### src/rtl/fpu_mem_arbiter.sv
// fpu_mem_arbiter
//   Shares the single data-memory port between the integer load/store unit
//   (port 0, lsu_*) and the FPU FLW/FSW interface (port 1, fpu_*). One
//   transaction at a time is granted (round robin on ties), driven to memory
//   and held until mem_ready, or aborted with an error after TIMEOUT access
//   cycles. The response is a one-cycle ready pulse, with rdata and err, on
//   the owning port only.
//
// Ports
//   clk, rst                       clock, asynchronous active-high reset
//   lsu_re/we/addr/wdata           port 0 request (level, held until ready)
//   lsu_ready/rdata/err            port 0 response (one-cycle pulse)
//   fpu_re/we/addr/wdata           port 1 request
//   fpu_ready/rdata/err            port 1 response
//   mem_addr/wdata/re/we           registered memory request
//   mem_rdata, mem_ready           memory response
//   busy                           high while in ACCESS or RESP
//   grant_id                       port owning the current/last transaction
module fpu_mem_arbiter #(
  parameter int TIMEOUT = 16,
  parameter int ADDR_W  = 32
) (
  input  logic              clk,
  input  logic              rst,
  input  logic              lsu_re,
  input  logic              lsu_we,
  input  logic [ADDR_W-1:0] lsu_addr,
  input  logic [31:0]       lsu_wdata,
  output logic              lsu_ready,
  output logic [31:0]       lsu_rdata,
  output logic              lsu_err,
  input  logic              fpu_re,
  input  logic              fpu_we,
  input  logic [ADDR_W-1:0] fpu_addr,
  input  logic [31:0]       fpu_wdata,
  output logic              fpu_ready,
  output logic [31:0]       fpu_rdata,
  output logic              fpu_err,
  output logic [ADDR_W-1:0] mem_addr,
  output logic [31:0]       mem_wdata,
  output logic              mem_re,
  output logic              mem_we,
  input  logic [31:0]       mem_rdata,
  input  logic              mem_ready,
  output logic              busy,
  output logic              grant_id
);

  // Counter only has to reach TIMEOUT-1.
  localparam int CNT_W = (TIMEOUT > 1) ? $clog2(TIMEOUT) : 1;
  localparam logic [CNT_W-1:0] CNT_LAST = (TIMEOUT > 0) ? CNT_W'(TIMEOUT - 1) : '0;

  typedef enum logic [1:0] {
    IDLE   = 2'd0,
    ACCESS = 2'd1,
    RESP   = 2'd2
  } state_t;

  state_t                   state_reg;
  logic                     last_grant_reg;
  logic                     grant_reg;
  logic                     illegal_reg;
  logic [CNT_W-1:0]         cnt_reg;
  logic [ADDR_W-1:0]        mem_addr_reg;
  logic [31:0]              mem_wdata_reg;
  logic                     mem_re_reg;
  logic                     mem_we_reg;
  logic [1:0]               ready_reg;
  logic [1:0]               err_reg;
  logic [1:0][31:0]         rdata_reg;

  // Requests gathered into per-port vectors, index = port number.
  logic [1:0]               re_vec;
  logic [1:0]               we_vec;
  logic [1:0]               req_vec;
  logic [1:0][ADDR_W-1:0]   addr_vec;
  logic [1:0][31:0]         wdata_vec;

  assign re_vec    = {fpu_re, lsu_re};
  assign we_vec    = {fpu_we, lsu_we};
  assign addr_vec  = {fpu_addr, lsu_addr};
  assign wdata_vec = {fpu_wdata, lsu_wdata};

  genvar gi;
  generate
    for (gi = 0; gi < 2; gi++) begin : g_req
      assign req_vec[gi] = re_vec[gi] | we_vec[gi];
    end
  endgenerate

  // Arbitration: single requester wins; on a tie the port that did not
  // own the previous transaction wins.
  logic pick_valid;
  logic pick_port;

  always_comb begin
    pick_valid = |req_vec;
    pick_port  = 1'b0;
    if (&req_vec) begin
      pick_port = ~last_grant_reg;
    end else if (req_vec[1]) begin
      pick_port = 1'b1;
    end
  end

  // Access termination. An illegal (re & we) request spends one cycle in
  // ACCESS with the memory strobes low and then ends with an error, so its
  // response lands at the same latency as a zero-wait access.
  logic finish_ok;
  logic finish_err;

  always_comb begin
    finish_ok  = mem_ready & ~illegal_reg;
    finish_err = illegal_reg;
    if (TIMEOUT != 0 && cnt_reg == CNT_LAST && !mem_ready) begin
      finish_err = 1'b1;
    end
  end

  always_ff @(posedge clk or posedge rst) begin
    if (rst) begin
      state_reg      <= IDLE;
      last_grant_reg <= 1'b1;
      grant_reg      <= 1'b0;
      illegal_reg    <= 1'b0;
      cnt_reg        <= '0;
      mem_addr_reg   <= '0;
      mem_wdata_reg  <= '0;
      mem_re_reg     <= 1'b0;
      mem_we_reg     <= 1'b0;
      ready_reg      <= '0;
      err_reg        <= '0;
      rdata_reg      <= '0;
    end else begin
      case (state_reg)
        IDLE: begin
          if (pick_valid) begin
            grant_reg      <= pick_port;
            last_grant_reg <= pick_port;
            mem_addr_reg   <= addr_vec[pick_port];
            mem_wdata_reg  <= wdata_vec[pick_port];
            cnt_reg        <= '0;
            state_reg      <= ACCESS;
            if (re_vec[pick_port] && we_vec[pick_port]) begin
              illegal_reg <= 1'b1;
              mem_re_reg  <= 1'b0;
              mem_we_reg  <= 1'b0;
            end else begin
              illegal_reg <= 1'b0;
              mem_re_reg  <= re_vec[pick_port];
              mem_we_reg  <= we_vec[pick_port];
            end
          end
        end

        ACCESS: begin
          if (finish_ok || finish_err) begin
            mem_re_reg           <= 1'b0;
            mem_we_reg           <= 1'b0;
            illegal_reg          <= 1'b0;
            ready_reg[grant_reg] <= 1'b1;
            err_reg[grant_reg]   <= finish_err;
            // Write completions and errors return zero data.
            rdata_reg[grant_reg] <= (finish_ok && mem_re_reg) ? mem_rdata : 32'd0;
            state_reg            <= RESP;
          end else begin
            cnt_reg <= cnt_reg + 1'b1;
          end
        end

        RESP: begin
          ready_reg <= '0;
          err_reg   <= '0;
          rdata_reg <= '0;
          state_reg <= IDLE;
        end

        default: begin
          state_reg <= IDLE;
        end
      endcase
    end
  end

  assign mem_addr  = mem_addr_reg;
  assign mem_wdata = mem_wdata_reg;
  assign mem_re    = mem_re_reg;
  assign mem_we    = mem_we_reg;
  assign busy      = (state_reg != IDLE);
  assign grant_id  = grant_reg;

  assign lsu_ready = ready_reg[0];
  assign lsu_err   = err_reg[0];
  assign lsu_rdata = rdata_reg[0];
  assign fpu_ready = ready_reg[1];
  assign fpu_err   = err_reg[1];
  assign fpu_rdata = rdata_reg[1];

endmodule

### config.mk
export PLATFORM = asap7
export DESIGN_NAME = fpu_mem_arbiter
export DESIGN_NICKNAME = d
export VERILOG_FILES = /design/src/rtl/fpu_mem_arbiter.sv
export SDC_FILE = /design/constraint.sdc
export NUM_CORES = 1
export LEC_CHECK = 0
export BUFFER_PORTS_ARGS = -buffer_cell BUFx2_ASAP7_75t_R
export CAP_MARGIN = 0
export CORE_MARGIN = 1
export CORE_UTILIZATION = 53
export CORNER = TC
export DETAILED_ROUTE_END_ITERATION = 7
export PLACE_DENSITY = 0.83
export SLEW_MARGIN = 20
export SYNTH_ARGS = -nofsm -noshare
export SYNTH_HDL_FRONTEND = slang
export SYNTH_SLANG_ARGS = --single-unit
### constraint.sdc
# times in ps, capacitances in fF
create_clock -name clk -period 830 [get_ports clk]
set_clock_uncertainty 10 [all_clocks]
set_input_delay 166 -clock clk [delete_from_list [all_inputs] [get_ports clk]]
set_output_delay 166 -clock clk [all_outputs]
set_load 3 [all_outputs]
Yosys cells after proc, flatten, opt, wreduce, memory -nomap -nowiden --
Cells that the tools add are included. W data, S select, Z words.
Word-level totals: bits in registers 143, input port bits 167, output and inout port bits 136
Cells by class: add/subtract/negate cells 1, magnitude comparators 3, equality and inequality tests 6, multiplexer cells 40, bitwise gates (word level) 6, reduce and logical (&&, ||, !) cells 17
Operators with widths (count):
- $mux W32 | 6
- $pmux W64 S2 | 1
- $bwmux W64 | 1
- $mux W64 | 1
- $demux W32 S1 | 1
- $mux W1 | 15
- $pmux W2 S2 | 3
- $mux W2 | 4
- $mux W4 | 2
- $pmux W4 S2 | 1
- $reduce_and A2 Y1 | 4
- $ne A2 B2 Y1 const B | 3
- $pmux W1 S2 | 3
- $reduce_and A3 Y1 | 2
- $reduce_bool A2 Y1 | 3
- $add A4 B1 Y4 const B | 1
- $eq A4 B4 Y1 const B | 1
- $logic_and A1 B1 Y1 | 4
- $lt A1 B2 Y1 const B | 2
- $bwmux W2 | 1
- $eq A2 B1 Y1 const B | 1
- $eq A2 B2 Y1 const B | 1
- $logic_not A2 Y1 | 1
- $not A1 Y1 | 2
- other kinds (8) | 9

Depth between registers and ports, before layout --
Gate-level depths: netlist (run 1).
depth after elaboration 9, depth in mapped cells 7, gate-level depth less buffers 4

Worst setup path after synthesis (run 1) --
OpenSTA, ideal clock, no wires.
path kind input -> register, start point in fpu_we, end point reg mem_wdata_reg[0] (netlist: mem_wdata[0]), library setup time 8.4 ps, arrival 318.5 ps, data required time 811.6 ps, slack 493.1 ps, stages 6, path buffers 2, path through OR2x2 -> BUFx3 -> BUFx3 -> OA211x2 -> AO21x1 -> OA21x2
On the way: cells in the longest elaborated chain, start to end 5
Ends and longest elaborated chain:
- start, declared | line 33 | input logic fpu_we,
- $or A1 B1 Y1 * | line 87 | assign req_vec[gi] = re_vec[gi] | we_vec[gi];
- $mux W1 or $reduce_and A2 Y1 (tied branches) | line 101, 99
- $mux W1 | line 99 | if (&req_vec) begin
- $mux W32 (not written as such) (2 in a row) | line 141 | mem_wdata_reg <= wdata_vec[pick_port];
- end signal, assigned | line 141
- end, declared | line 65 | logic [31:0] mem_wdata_reg;
Mark *: on every way between the ends. The rest lies on a longest branch, timed or not. The select of a mux whose other input is x is not followed. A chain may end at the register's enable or synchronous reset.

Final worst setup path (run 1) --
start point reg state_reg[0], end point out busy
On the way: cells in the longest elaborated chain, start to end 1
Ends and longest elaborated chain:
- start, declared | line 59 | state_t state_reg;
- start signal, assigned | line 122 | state_reg <= IDLE;
- start signal, assigned | line 143 | state_reg <= ACCESS;
- start signal, assigned | line 165 | state_reg <= RESP;
- $reduce_bool A2 Y1 | line 189 | assign busy = (state_reg != IDLE);
- end, declared | line 45 | output logic busy,
Every way passes these cells.

==> metrics.txt, run 1 <==
status finished clean; Netlist Area Pre-Place 123 um^2; H-tree lvl count 4; max cap viols 0; Total Neg Setup Slack 0 ps; gpl congestion 0.574; WP buf/inv 2; Die W 17.3 um; post-route cell area 154 um^2; clock transition at the registers of the reported paths 15 ps; Fin. Hold Viols 0; layout cell share with drive strength beyond 1 0.411; instance count on the critical path 3; mean post-synth cell area 0.139 um^2; synth-to-layout area growth 25.1%; commonest non-fill, non-tap cell in the layout BUFx2; most area-consuming cells after synthesis DFFASRHQNx1, OA211x2, OA21x2; Hold Slack 46.3 ps; Ant. Diodes 0; Worst VDD drop 2.97 mV; crit-path cells BUFx3 > NAND2x2 > BUFx2; Routed Wire Length 3030 um; PD cells 8120 nW/um^2; # resized after CTS 0; TritonCTS Buffers 17; critical path's largest stage delay 72 ps; Mapped Cells 887; crit end category output port; gr ovfl total 0; Clock Latency Late Sink 83 ps; All-Layer GR Usage 0.122; CP Launch Type flop; register bit total from synthesis 143; final setup violation count 0; post-synthesis sequential area ratio 0.439; footprint of the multi-input gates 55.3 um^2; Yosys warning count 1; crit path kind reg2out; most frequent cells in the layout BUFx2, INVx1, DFFASRHQNx1, TIEHIx1, AO21x1; fillcell total 1243; WL/cell 2.17 um; Port Buffer Count 302; share of the synthesized area in the top cell type 0.439; area leader, netlist DFFASRHQNx1; hold_buf cts 0; initial drt markers 318; first-pass GRT wire length 4760 um; Post-DP HPWL 2180 um; DR vias/cell 7.32; Placement Cell Area 149 um^2; pre-CTS WS 319 ps; Worst Max-Slew Pin Slew 243 ps; Netlist cell types 33; Longest Clk Path Bufs 2; Post-DRT Antenna Nets 0; HP Class reg2reg; CTS root buffer BUFx4; R2R depth 6; largest net degree at the start of global routing 90; # clock sinks 143; DRT Pass-1 Iters 4; CP arrival 317 ps; CTS tree built; Setup Fix Bufs, Post-CTS 0; Final Max Slew Viols 0; Critical-path top delay cell BUFx3; hold depth 1; IO Count 303; Residual DRC 0; Main synth FF type DFFASRHQNx1; Final nets 1445; relative slew slack 0.241; vias in the first global route 9484; critical path required time 654 ps; Starting Density 0.536; site row count 56; die footprint 298 um^2; Core ar. 230 um^2; Via Count 10252; min Tclk post-route 493 ps; die height 17.3 um; Worst Path Max Fanout 69; RSZ-0062 raised after global routing no; ys async rst share 1.00; Largest delay share family, worst path buffers and inverters; leakage 0.109 uW; final worst slack 337 ps; final period utilization 0.594; Fmax achieved 2030 MHz; Reg area 54.2 um^2
-- metrics by stage --
step	total power, uW	std cells	util
2_1_floorplan	943	1029	-
3_3_place_gp	1050	1367	0.646
3_5_place_dp	1060	1369	0.647
4_1_cts	1250	1398	0.668
5_1_grt	1300	1400	0.670
6_report	1250	1400	0.670
-- cells in the mapped netlist (2+ instances only) --
master         n
INVx1        146
DFFASRHQNx1  143
AO21x1        77
OA21x2        69
AND3x1        68
NAND2x1       68
OA211x2       67
BUFx2         60
AO22x1        32
AOI22x1       31
OAI22x1       31
AO22x2        30
BUFx3         23
AOI21x1        8
NOR2x1         5
AO32x1         4
AND2x2         3
BUFx12f        3
BUFx6f         2
OAI21x1        2
OR2x2          2
OR3x1          2
-- power by group --
group / internal (uW) / switching [uW] / total (uW)
Combinational: 300 / 411 / 711
Clock: 106 / 79.8 / 186
Sequential: 301 / 53.3 / 354
-- layer usage --
| metal | vias up | wire length [um] | global-route usage |
|---|---|---|---|
| M1 | 3711 | - | - |
| M2 | 5479 | 975 | 0.270 |
| M3 | 901 | 1380 | 0.222 |
| M4 | 161 | 513 | 0.0706 |
| M5 | 0 | 160 | 0.0430 |
| M6 | 0 | 0 | 0 |
| M7 | - | 0 | 0 |
-- logic make-up after synthesis --
family	Yosys count	synth area share
AOI/OAI and AO/OA	354	0.335
buffers and inverters	234	0.112
and+or+nand+nor	155	0.113
DFF	143	0.439
other	1	0.000355
-- worst reg2reg max path: cells and delay by family, from the launching register on --
family / cells / stage delay [ps]
AO/OA/AOI/OAI: 3 / 172
buffers and inverters: 2 / 162
flip-flops: 1 / 64
AND/OR/NAND/NOR: 1 / 61
-- path summary, 6_finish.rpt --
check | start | endpoint | slack, ps
setup / recovery | state_reg[0]$_DFFE_PP0P_ | busy | 337
hold / removal | fpu_rdata[5]$_DFFE_PP0P_ | fpu_rdata[5]$_DFFE_PP0P_ | 46
setup reg to reg | state_reg[0]$_DFFE_PP0P_ | cnt_reg[0]$_DFFE_PP0P_ | 341
hold reg to reg | fpu_rdata[5]$_DFFE_PP0P_ | fpu_rdata[5]$_DFFE_PP0P_ | 46
max in group asynchronous | rst | mem_wdata[9]$_DFFE_PP0P_ | 505
min in group asynchronous | rst | lsu_rdata[22]$_DFFE_PP0P_ | 105
-- cell type report --
type | count | area share
clock buffer | 21 | 0.0267
clock inverter | 8 | 0.00444
inverter | 146 | 0.0419
multi-input combinational | 509 | 0.358
sequential | 143 | 0.351
tap | 112 | 0.0212
tie | 143 | 0.0405
timing repair buffer | 318 | 0.156
(Power assumes the default switching activity.)
==> run 2, diff against run 1 <==
Clock period 830 ps to 515 ps, I/O delays scaled along.
==> run 2 against run 1 <==
Compared with the run above: sequential power grew 63%; critical endpoint is now fpu_rdata[21]$_DFFE_PP0P_; combinational power grew 59%; global-route usage shrank 0.16 points; critical path depth grew 1; clock power grew 65%; clock-buffer cell count is the same; worst hold slack lost 17 ps; first-iteration DRC count grew 2.2%; largest power group unchanged.
==> metrics.txt, run 2 (synthesized netlist as in run 1, its figures left out) <==
vias in the first global route 9253 (-2.4%); status finished clean; fillcell total 1252 (+0.72%); gpl congestion 0.574 (about the same); # resized after CTS 0 (unchanged); Longest Clk Path Bufs 2 (unchanged); Setup Fix Bufs, Post-CTS 0 (unchanged); pre-CTS WS 154 ps (-165 ps); CTS tree built; WL/cell 2.13 um (-1.9%); Post-DP HPWL 2190 um (+0.29%); Clock Latency Late Sink 83 ps (about the same); P_int 1130 uW (+59%); site row count 56 (unchanged); gr ovfl total 0 (unchanged); clock transition at the registers of the reported paths 15 ps (about the same); Fmax achieved 2770 MHz; Post-DRT Antenna Nets 0 (unchanged); crit path kind reg2reg; max cap viols 0 (unchanged); Residual DRC 0 (unchanged); IO Count 303 (unchanged); DR vias/cell 7.20 (-1.7%); Routed Wire Length 2990 um (-1.4%); commonest non-fill, non-tap cell in the layout BUFx2; die footprint 298 um^2 (unchanged); Sw Share 0.439 (+0.00399); Clk pwr share 0.152 (+0.003); CP arrival 420 ps (+103 ps); initial drt markers 325 (+2.2%); Die W 17.3 um (unchanged); Largest delay share family, worst path compound AO/OA/AOI/OAI gates; # clock sinks 143 (unchanged); leakage 0.109 uW (+0.22%); Starting Density 0.536 (unchanged); final worst slack 155 ps (-182 ps); TritonCTS Buffers 17 (unchanged); H-tree lvl count 4 (unchanged); DRT Pass-1 Iters 4 (unchanged); All-Layer GR Usage 0.120 (-0.00162); Ant. Diodes 0 (unchanged); Logic pwr share 0.560 (-0.008); critical path's largest stage delay 108 ps (+36 ps); Core ar. 230 um^2 (unchanged); Worst VDD drop 5.18 mV (+75%); Worst Path Max Fanout 31 (-55%); Fin. Hold Viols 0 (unchanged); footprint of the multi-input gates 55.3 um^2 (unchanged); synth-to-layout area growth 25.5%; final period utilization 0.700; CTS root buffer BUFx4; Worst Max-Slew Pin Slew 237 ps (-6.12 ps); Reg area 54.2 um^2 (unchanged); die height 17.3 um (unchanged); HP Class in2async; Final Max Slew Viols 0 (unchanged); crit end category flop; RSZ-0062 raised after global routing no; Final nets 1449 (+0.28%); PD cells 13000 nW/um^2 (+60%); most frequent cells in the layout BUFx2, INVx1, DFFASRHQNx1, TIEHIx1, AO21x1; final setup violation count 0 (unchanged); largest net degree at the start of global routing 73 (-19%); WP buf/inv 0 (-2); critical path required time 575 ps (-79 ps); Via Count 10130 (-1.2%); Critical-path top delay cell AO21x2; CP Launch Type flop; Port Buffer Count 302 (unchanged); relative slew slack 0.260 (+0.0191); min Tclk post-route 360 ps; layout cell share with drive strength beyond 1 0.415 (+0.00318); crit-path cells OR4x2 > NAND3x2 > AO21x2 > OAI22x1; hold_buf cts 0 (unchanged); P_sw 881 uW (+62%); Total Neg Setup Slack 0 ps (unchanged); Seq pwr share 0.287 (+0.004); first-pass GRT wire length 4680 um (-1.6%)
[run 2: per-layer routing]
| layer | wire length [um] | GRT usage | up-vias |
|---|---|---|---|
| M1 | - | - | 3722 |
| M2 | 984 | 0.268 | 5360 |
| M3 | 1360 | 0.219 | 875 |
| M4 | 481 | 0.0639 | 165 |
| M5 | 168 | 0.0459 | 4 |
| M6 | 0 | 0 | 4 |
| M7 | 0 | 0 | - |
[run 2: worst paths after layout]
kind / slack (ps) / startpoint / to / cells past startpoint
hold / removal: 30 / rst / mem_addr[21]$_DFFE_PP0P_ / 2
hold reg to reg: 46 / fpu_rdata[2]$_DFFE_PP0P_ / fpu_rdata[2]$_DFFE_PP0P_ / 1
setup / recovery: 155 / cnt_reg[0]$_DFFE_PP0P_ / fpu_rdata[21]$_DFFE_PP0P_ / 4
max in group asynchronous: 322 / rst / mem_wdata[21]$_DFFE_PP0P_ / 3
setup reg to reg: 155 / cnt_reg[0]$_DFFE_PP0P_ / fpu_rdata[21]$_DFFE_PP0P_ / 4
min in group clk: 46 / fpu_rdata[2]$_DFFE_PP0P_ / fpu_rdata[2]$_DFFE_PP0P_ / 1
[run 2: power groups by stage]
stage | sequential [uW] | combinational (uW) | clock (uW)
finish | 577 | 1130 | 306
global route | 585 | 1170 | 320
CTS | 577 | 1130 | 308
detailed placement | 582 | 1120 | 0
global placement | 581 | 1110 | 0
floorplan | 569 | 950 | 0
[run 2: layout make-up]
type	instances	area share
Multi-Input combinational cell	509	0.357
Sequential cell	143	0.350
Timing Repair Buffer	322	0.156
Inverter	146	0.0417
Tie cell	143	0.0404
Clock buffer	21	0.0258
Tap cell	112	0.0211
Clock inverter	11	0.00763
[run 2: per-stage QoR]
stage,util,instances,power [uW],hold WS [ps],area (um^2)
after floorplan,-,1029,1520,45.0,130
after global placement,0.650,1375,1690,47.0,150
after detailed placement,0.650,1375,1710,46.9,150
after CTS,0.672,1407,2010,39.4,155
after global routing,0.672,1407,2080,33.6,155
final,0.672,1407,2010,29.5,155
==> run 3, diff against run 2 <==
Settings changed: ABC_AREA from default to 1, PLACE_DENSITY 0.83 to 0.82.
Clock period 515 ps to 357 ps, I/O delays scaled along.
==> run 3 against run 2 <==
Compared with the run above: total power grew 38%; via count shrank 3.4%; clock power grew 39%; flip-flop and latch count is the same; critical path type is now reg2out; critical endpoint is now grant_id.
==> metrics.txt, run 3 <==
status finished clean; pre-CTS WS 43.1 ps (-111 ps); Worst Path Max Fanout 5 (-84%); most frequent cells in the layout BUFx2, INVx1, DFFASRHQNx1, TIEHIx1, NAND2x1; initial drt markers 146 (-55%); mean post-synth cell area 0.132 um^2 (-5.1%); Setup Fix Bufs, Post-CTS 0 (unchanged); Post-DRT Antenna Nets 0 (unchanged); CTS tree built; Total Neg Setup Slack 0 ps (unchanged); share of the synthesized area in the top cell type 0.437 (-0.00243); PD cells 17400 nW/um^2 (+34%); gr ovfl total 0 (unchanged); IO Count 303 (unchanged); Core ar. 230 um^2 (unchanged); final setup violation count 0 (unchanged); site row count 56 (unchanged); Main synth FF type DFFASRHQNx1; Longest Clk Path Bufs 2 (unchanged); max cap viols 0 (unchanged); Starting Density 0.539 (+0.00298); crit end category output port; Die W 17.3 um (+0.24%); Mapped Cells 940 (+6.0%); Fin. Hold Viols 0 (unchanged); # clock sinks 143 (unchanged); post-synthesis sequential area ratio 0.437 (-0.00243); vias in the first global route 9433 (+1.9%); Routed Wire Length 2900 um (-3.1%); CP arrival 237 ps (-183 ps); Final nets 1533 (+5.8%); die footprint 299 um^2 (+0.49%); Worst Max-Slew Pin Slew 148 ps (-89.2 ps); clock transition at the registers of the reported paths 15 ps (about the same); HP Class in2async; crit path kind reg2out; Netlist cell types 21 (-36%); post-layout util 0.688 (+0.0160); fillcell total 1248 (-0.32%); first-pass GRT wire length 4630 um (-1.0%); TritonCTS Buffers 17 (unchanged); Via Count 9790 (-3.4%); die height 17.3 um (+0.24%); leakage 0.116 uW (+6.2%); Netlist Area Pre-Place 124 um^2 (+0.56%); ys async rst share 1.00 (unchanged); Post-DP HPWL 2190 um (-0.14%); most frequent cell after synthesis INVx1; area leader, netlist DFFASRHQNx1; gpl congestion 0.578 (+0.66%); largest net degree at the start of global routing 66 (-9.6%); footprint of the multi-input gates 57.7 um^2 (+4.3%); H-tree lvl count 4 (unchanged); WL/cell 1.95 um (-8.5%); Port Buffer Count 302 (unchanged); DRT Pass-1 Iters 3 (-1); Clock Latency Late Sink 83 ps (about the same); most area-consuming cells after synthesis DFFASRHQNx1, NAND2x2, NAND2x1; Final Max Slew Viols 0 (unchanged); Yosys warning count 1 (unchanged); register bit total from synthesis 143 (unchanged); final period utilization 0.893; CTS root buffer BUFx4; synth-to-layout area growth 27.7%; CP Launch Type flop; commonest non-fill, non-tap cell in the layout BUFx2; Fmax achieved 3140 MHz; R2R depth 7 (+3); commonest cells in the netlist INVx1, DFFASRHQNx1, NAND2x1, NOR2x1, AO21x1; min Tclk post-route 319 ps; Ant. Diodes 0 (unchanged); Worst VDD drop 8.16 mV (+58%); # resized after CTS 0 (unchanged); critical path required time 276 ps (-299 ps); final worst slack 38.2 ps (-116 ps); hold_buf cts 0 (unchanged); relative slew slack 0.539 (+0.279); power consumption 2760 uW (+38%); All-Layer GR Usage 0.119 (-0.00146); RSZ-0062 raised after global routing no; Residual DRC 0 (unchanged); DR vias/cell 6.57 (-8.7%); Reg area 54.2 um^2 (unchanged); layout cell share with drive strength beyond 1 0.361 (-0.0533)
run 3: changes by cell type after synthesis, moves of 9 or more:
cell / previous run / this run
NAND2x2: 1 / 59
AO22x2: 30 / 0
OAI21x1: 2 / 67
OAI22x1: 31 / 0
OR3x1: 2 / 64
NAND2x1: 68 / 91
OA211x2: 67 / 0
AO22x1: 32 / 0
AOI22x1: 31 / 0
BUFx3: 23 / 6
NOR2x1: 5 / 76
AO21x1: 77 / 68
run 3: final timing paths:
kind	from	endpoint	slack (ps)
setup / recovery	grant_id$_DFFE_PP0P_	grant_id	38
hold / removal	rst	fpu_rdata[29]$_DFFE_PP0P_	4
setup reg to reg	cnt_reg[0]$_DFFE_PP0P_	lsu_rdata[28]$_DFFE_PP0P_	40
hold reg to reg	cnt_reg[1]$_DFFE_PP0P_	cnt_reg[1]$_DFFE_PP0P_	56
max in group asynchronous	rst	mem_addr[21]$_DFFE_PP0P_	229
min in group clk	mem_rdata[24]	fpu_rdata[24]$_DFFE_PP0P_	11
run 3: cells by family (layout without fill, tap and decap cells):
kind of cell | count (synthesis) | in the layout | share of synthesized area
AOI/OAI and AO/OA | 215 | 215 | 0.180
xor gates and xnor gates | 1 | 1 | 0.00129
buffers and inverters | 220 | 516 | 0.0977
DFF | 143 | 143 | 0.437
other | 1 | 143 | 0.000353
and+or+nand+nor | 360 | 360 | 0.283
run 3: layout make-up:
cell class | instances | area share
clock buffers | 19 | 0.0228
clock inverters | 12 | 0.00681
inverters | 153 | 0.0427
multi-input cells | 576 | 0.364
flip-flops and latches | 143 | 0.342
well taps | 112 | 0.0206
tie cells | 143 | 0.0395
repair buffers | 332 | 0.161
run 3: per-layer routing:
layer / track usage / wire [um] / share of wire / vias to the layer above
M1: - / - / - / 3665
M2: 0.253 / 941 / 0.32 / 5152
M3: 0.220 / 1310 / 0.45 / 821
M4: 0.0736 / 502 / 0.17 / 152
M5: 0.0426 / 145 / 0.050 / 0
M6: 0 / 0 / 0 / 0
M7: 0 / 0 / 0 / -
run 3: critical path, cell delays in order (launching register included):
cell,delay [ps]
DFFASRHQNx1,77
INVx1,42
BUFx2,35
run 3: per-stage QoR:
stage / hold slack (ps) / cell area [um^2] / std cells
after floorplan: 54.5 / 130 / 1082
after global placement: 55.9 / 154 / 1459
after detailed placement: 57.0 / 154 / 1459
after CTS: 4.81 / 158 / 1490
after global routing: 1.02 / 158 / 1490
final: 3.78 / 158 / 1490
run 3: report_power, final:
group | switching (uW) | total, uW | internal, uW
clock network | 201 | 425 | 224
logic | 918 | 1560 | 641
registers | 115 | 778 | 662
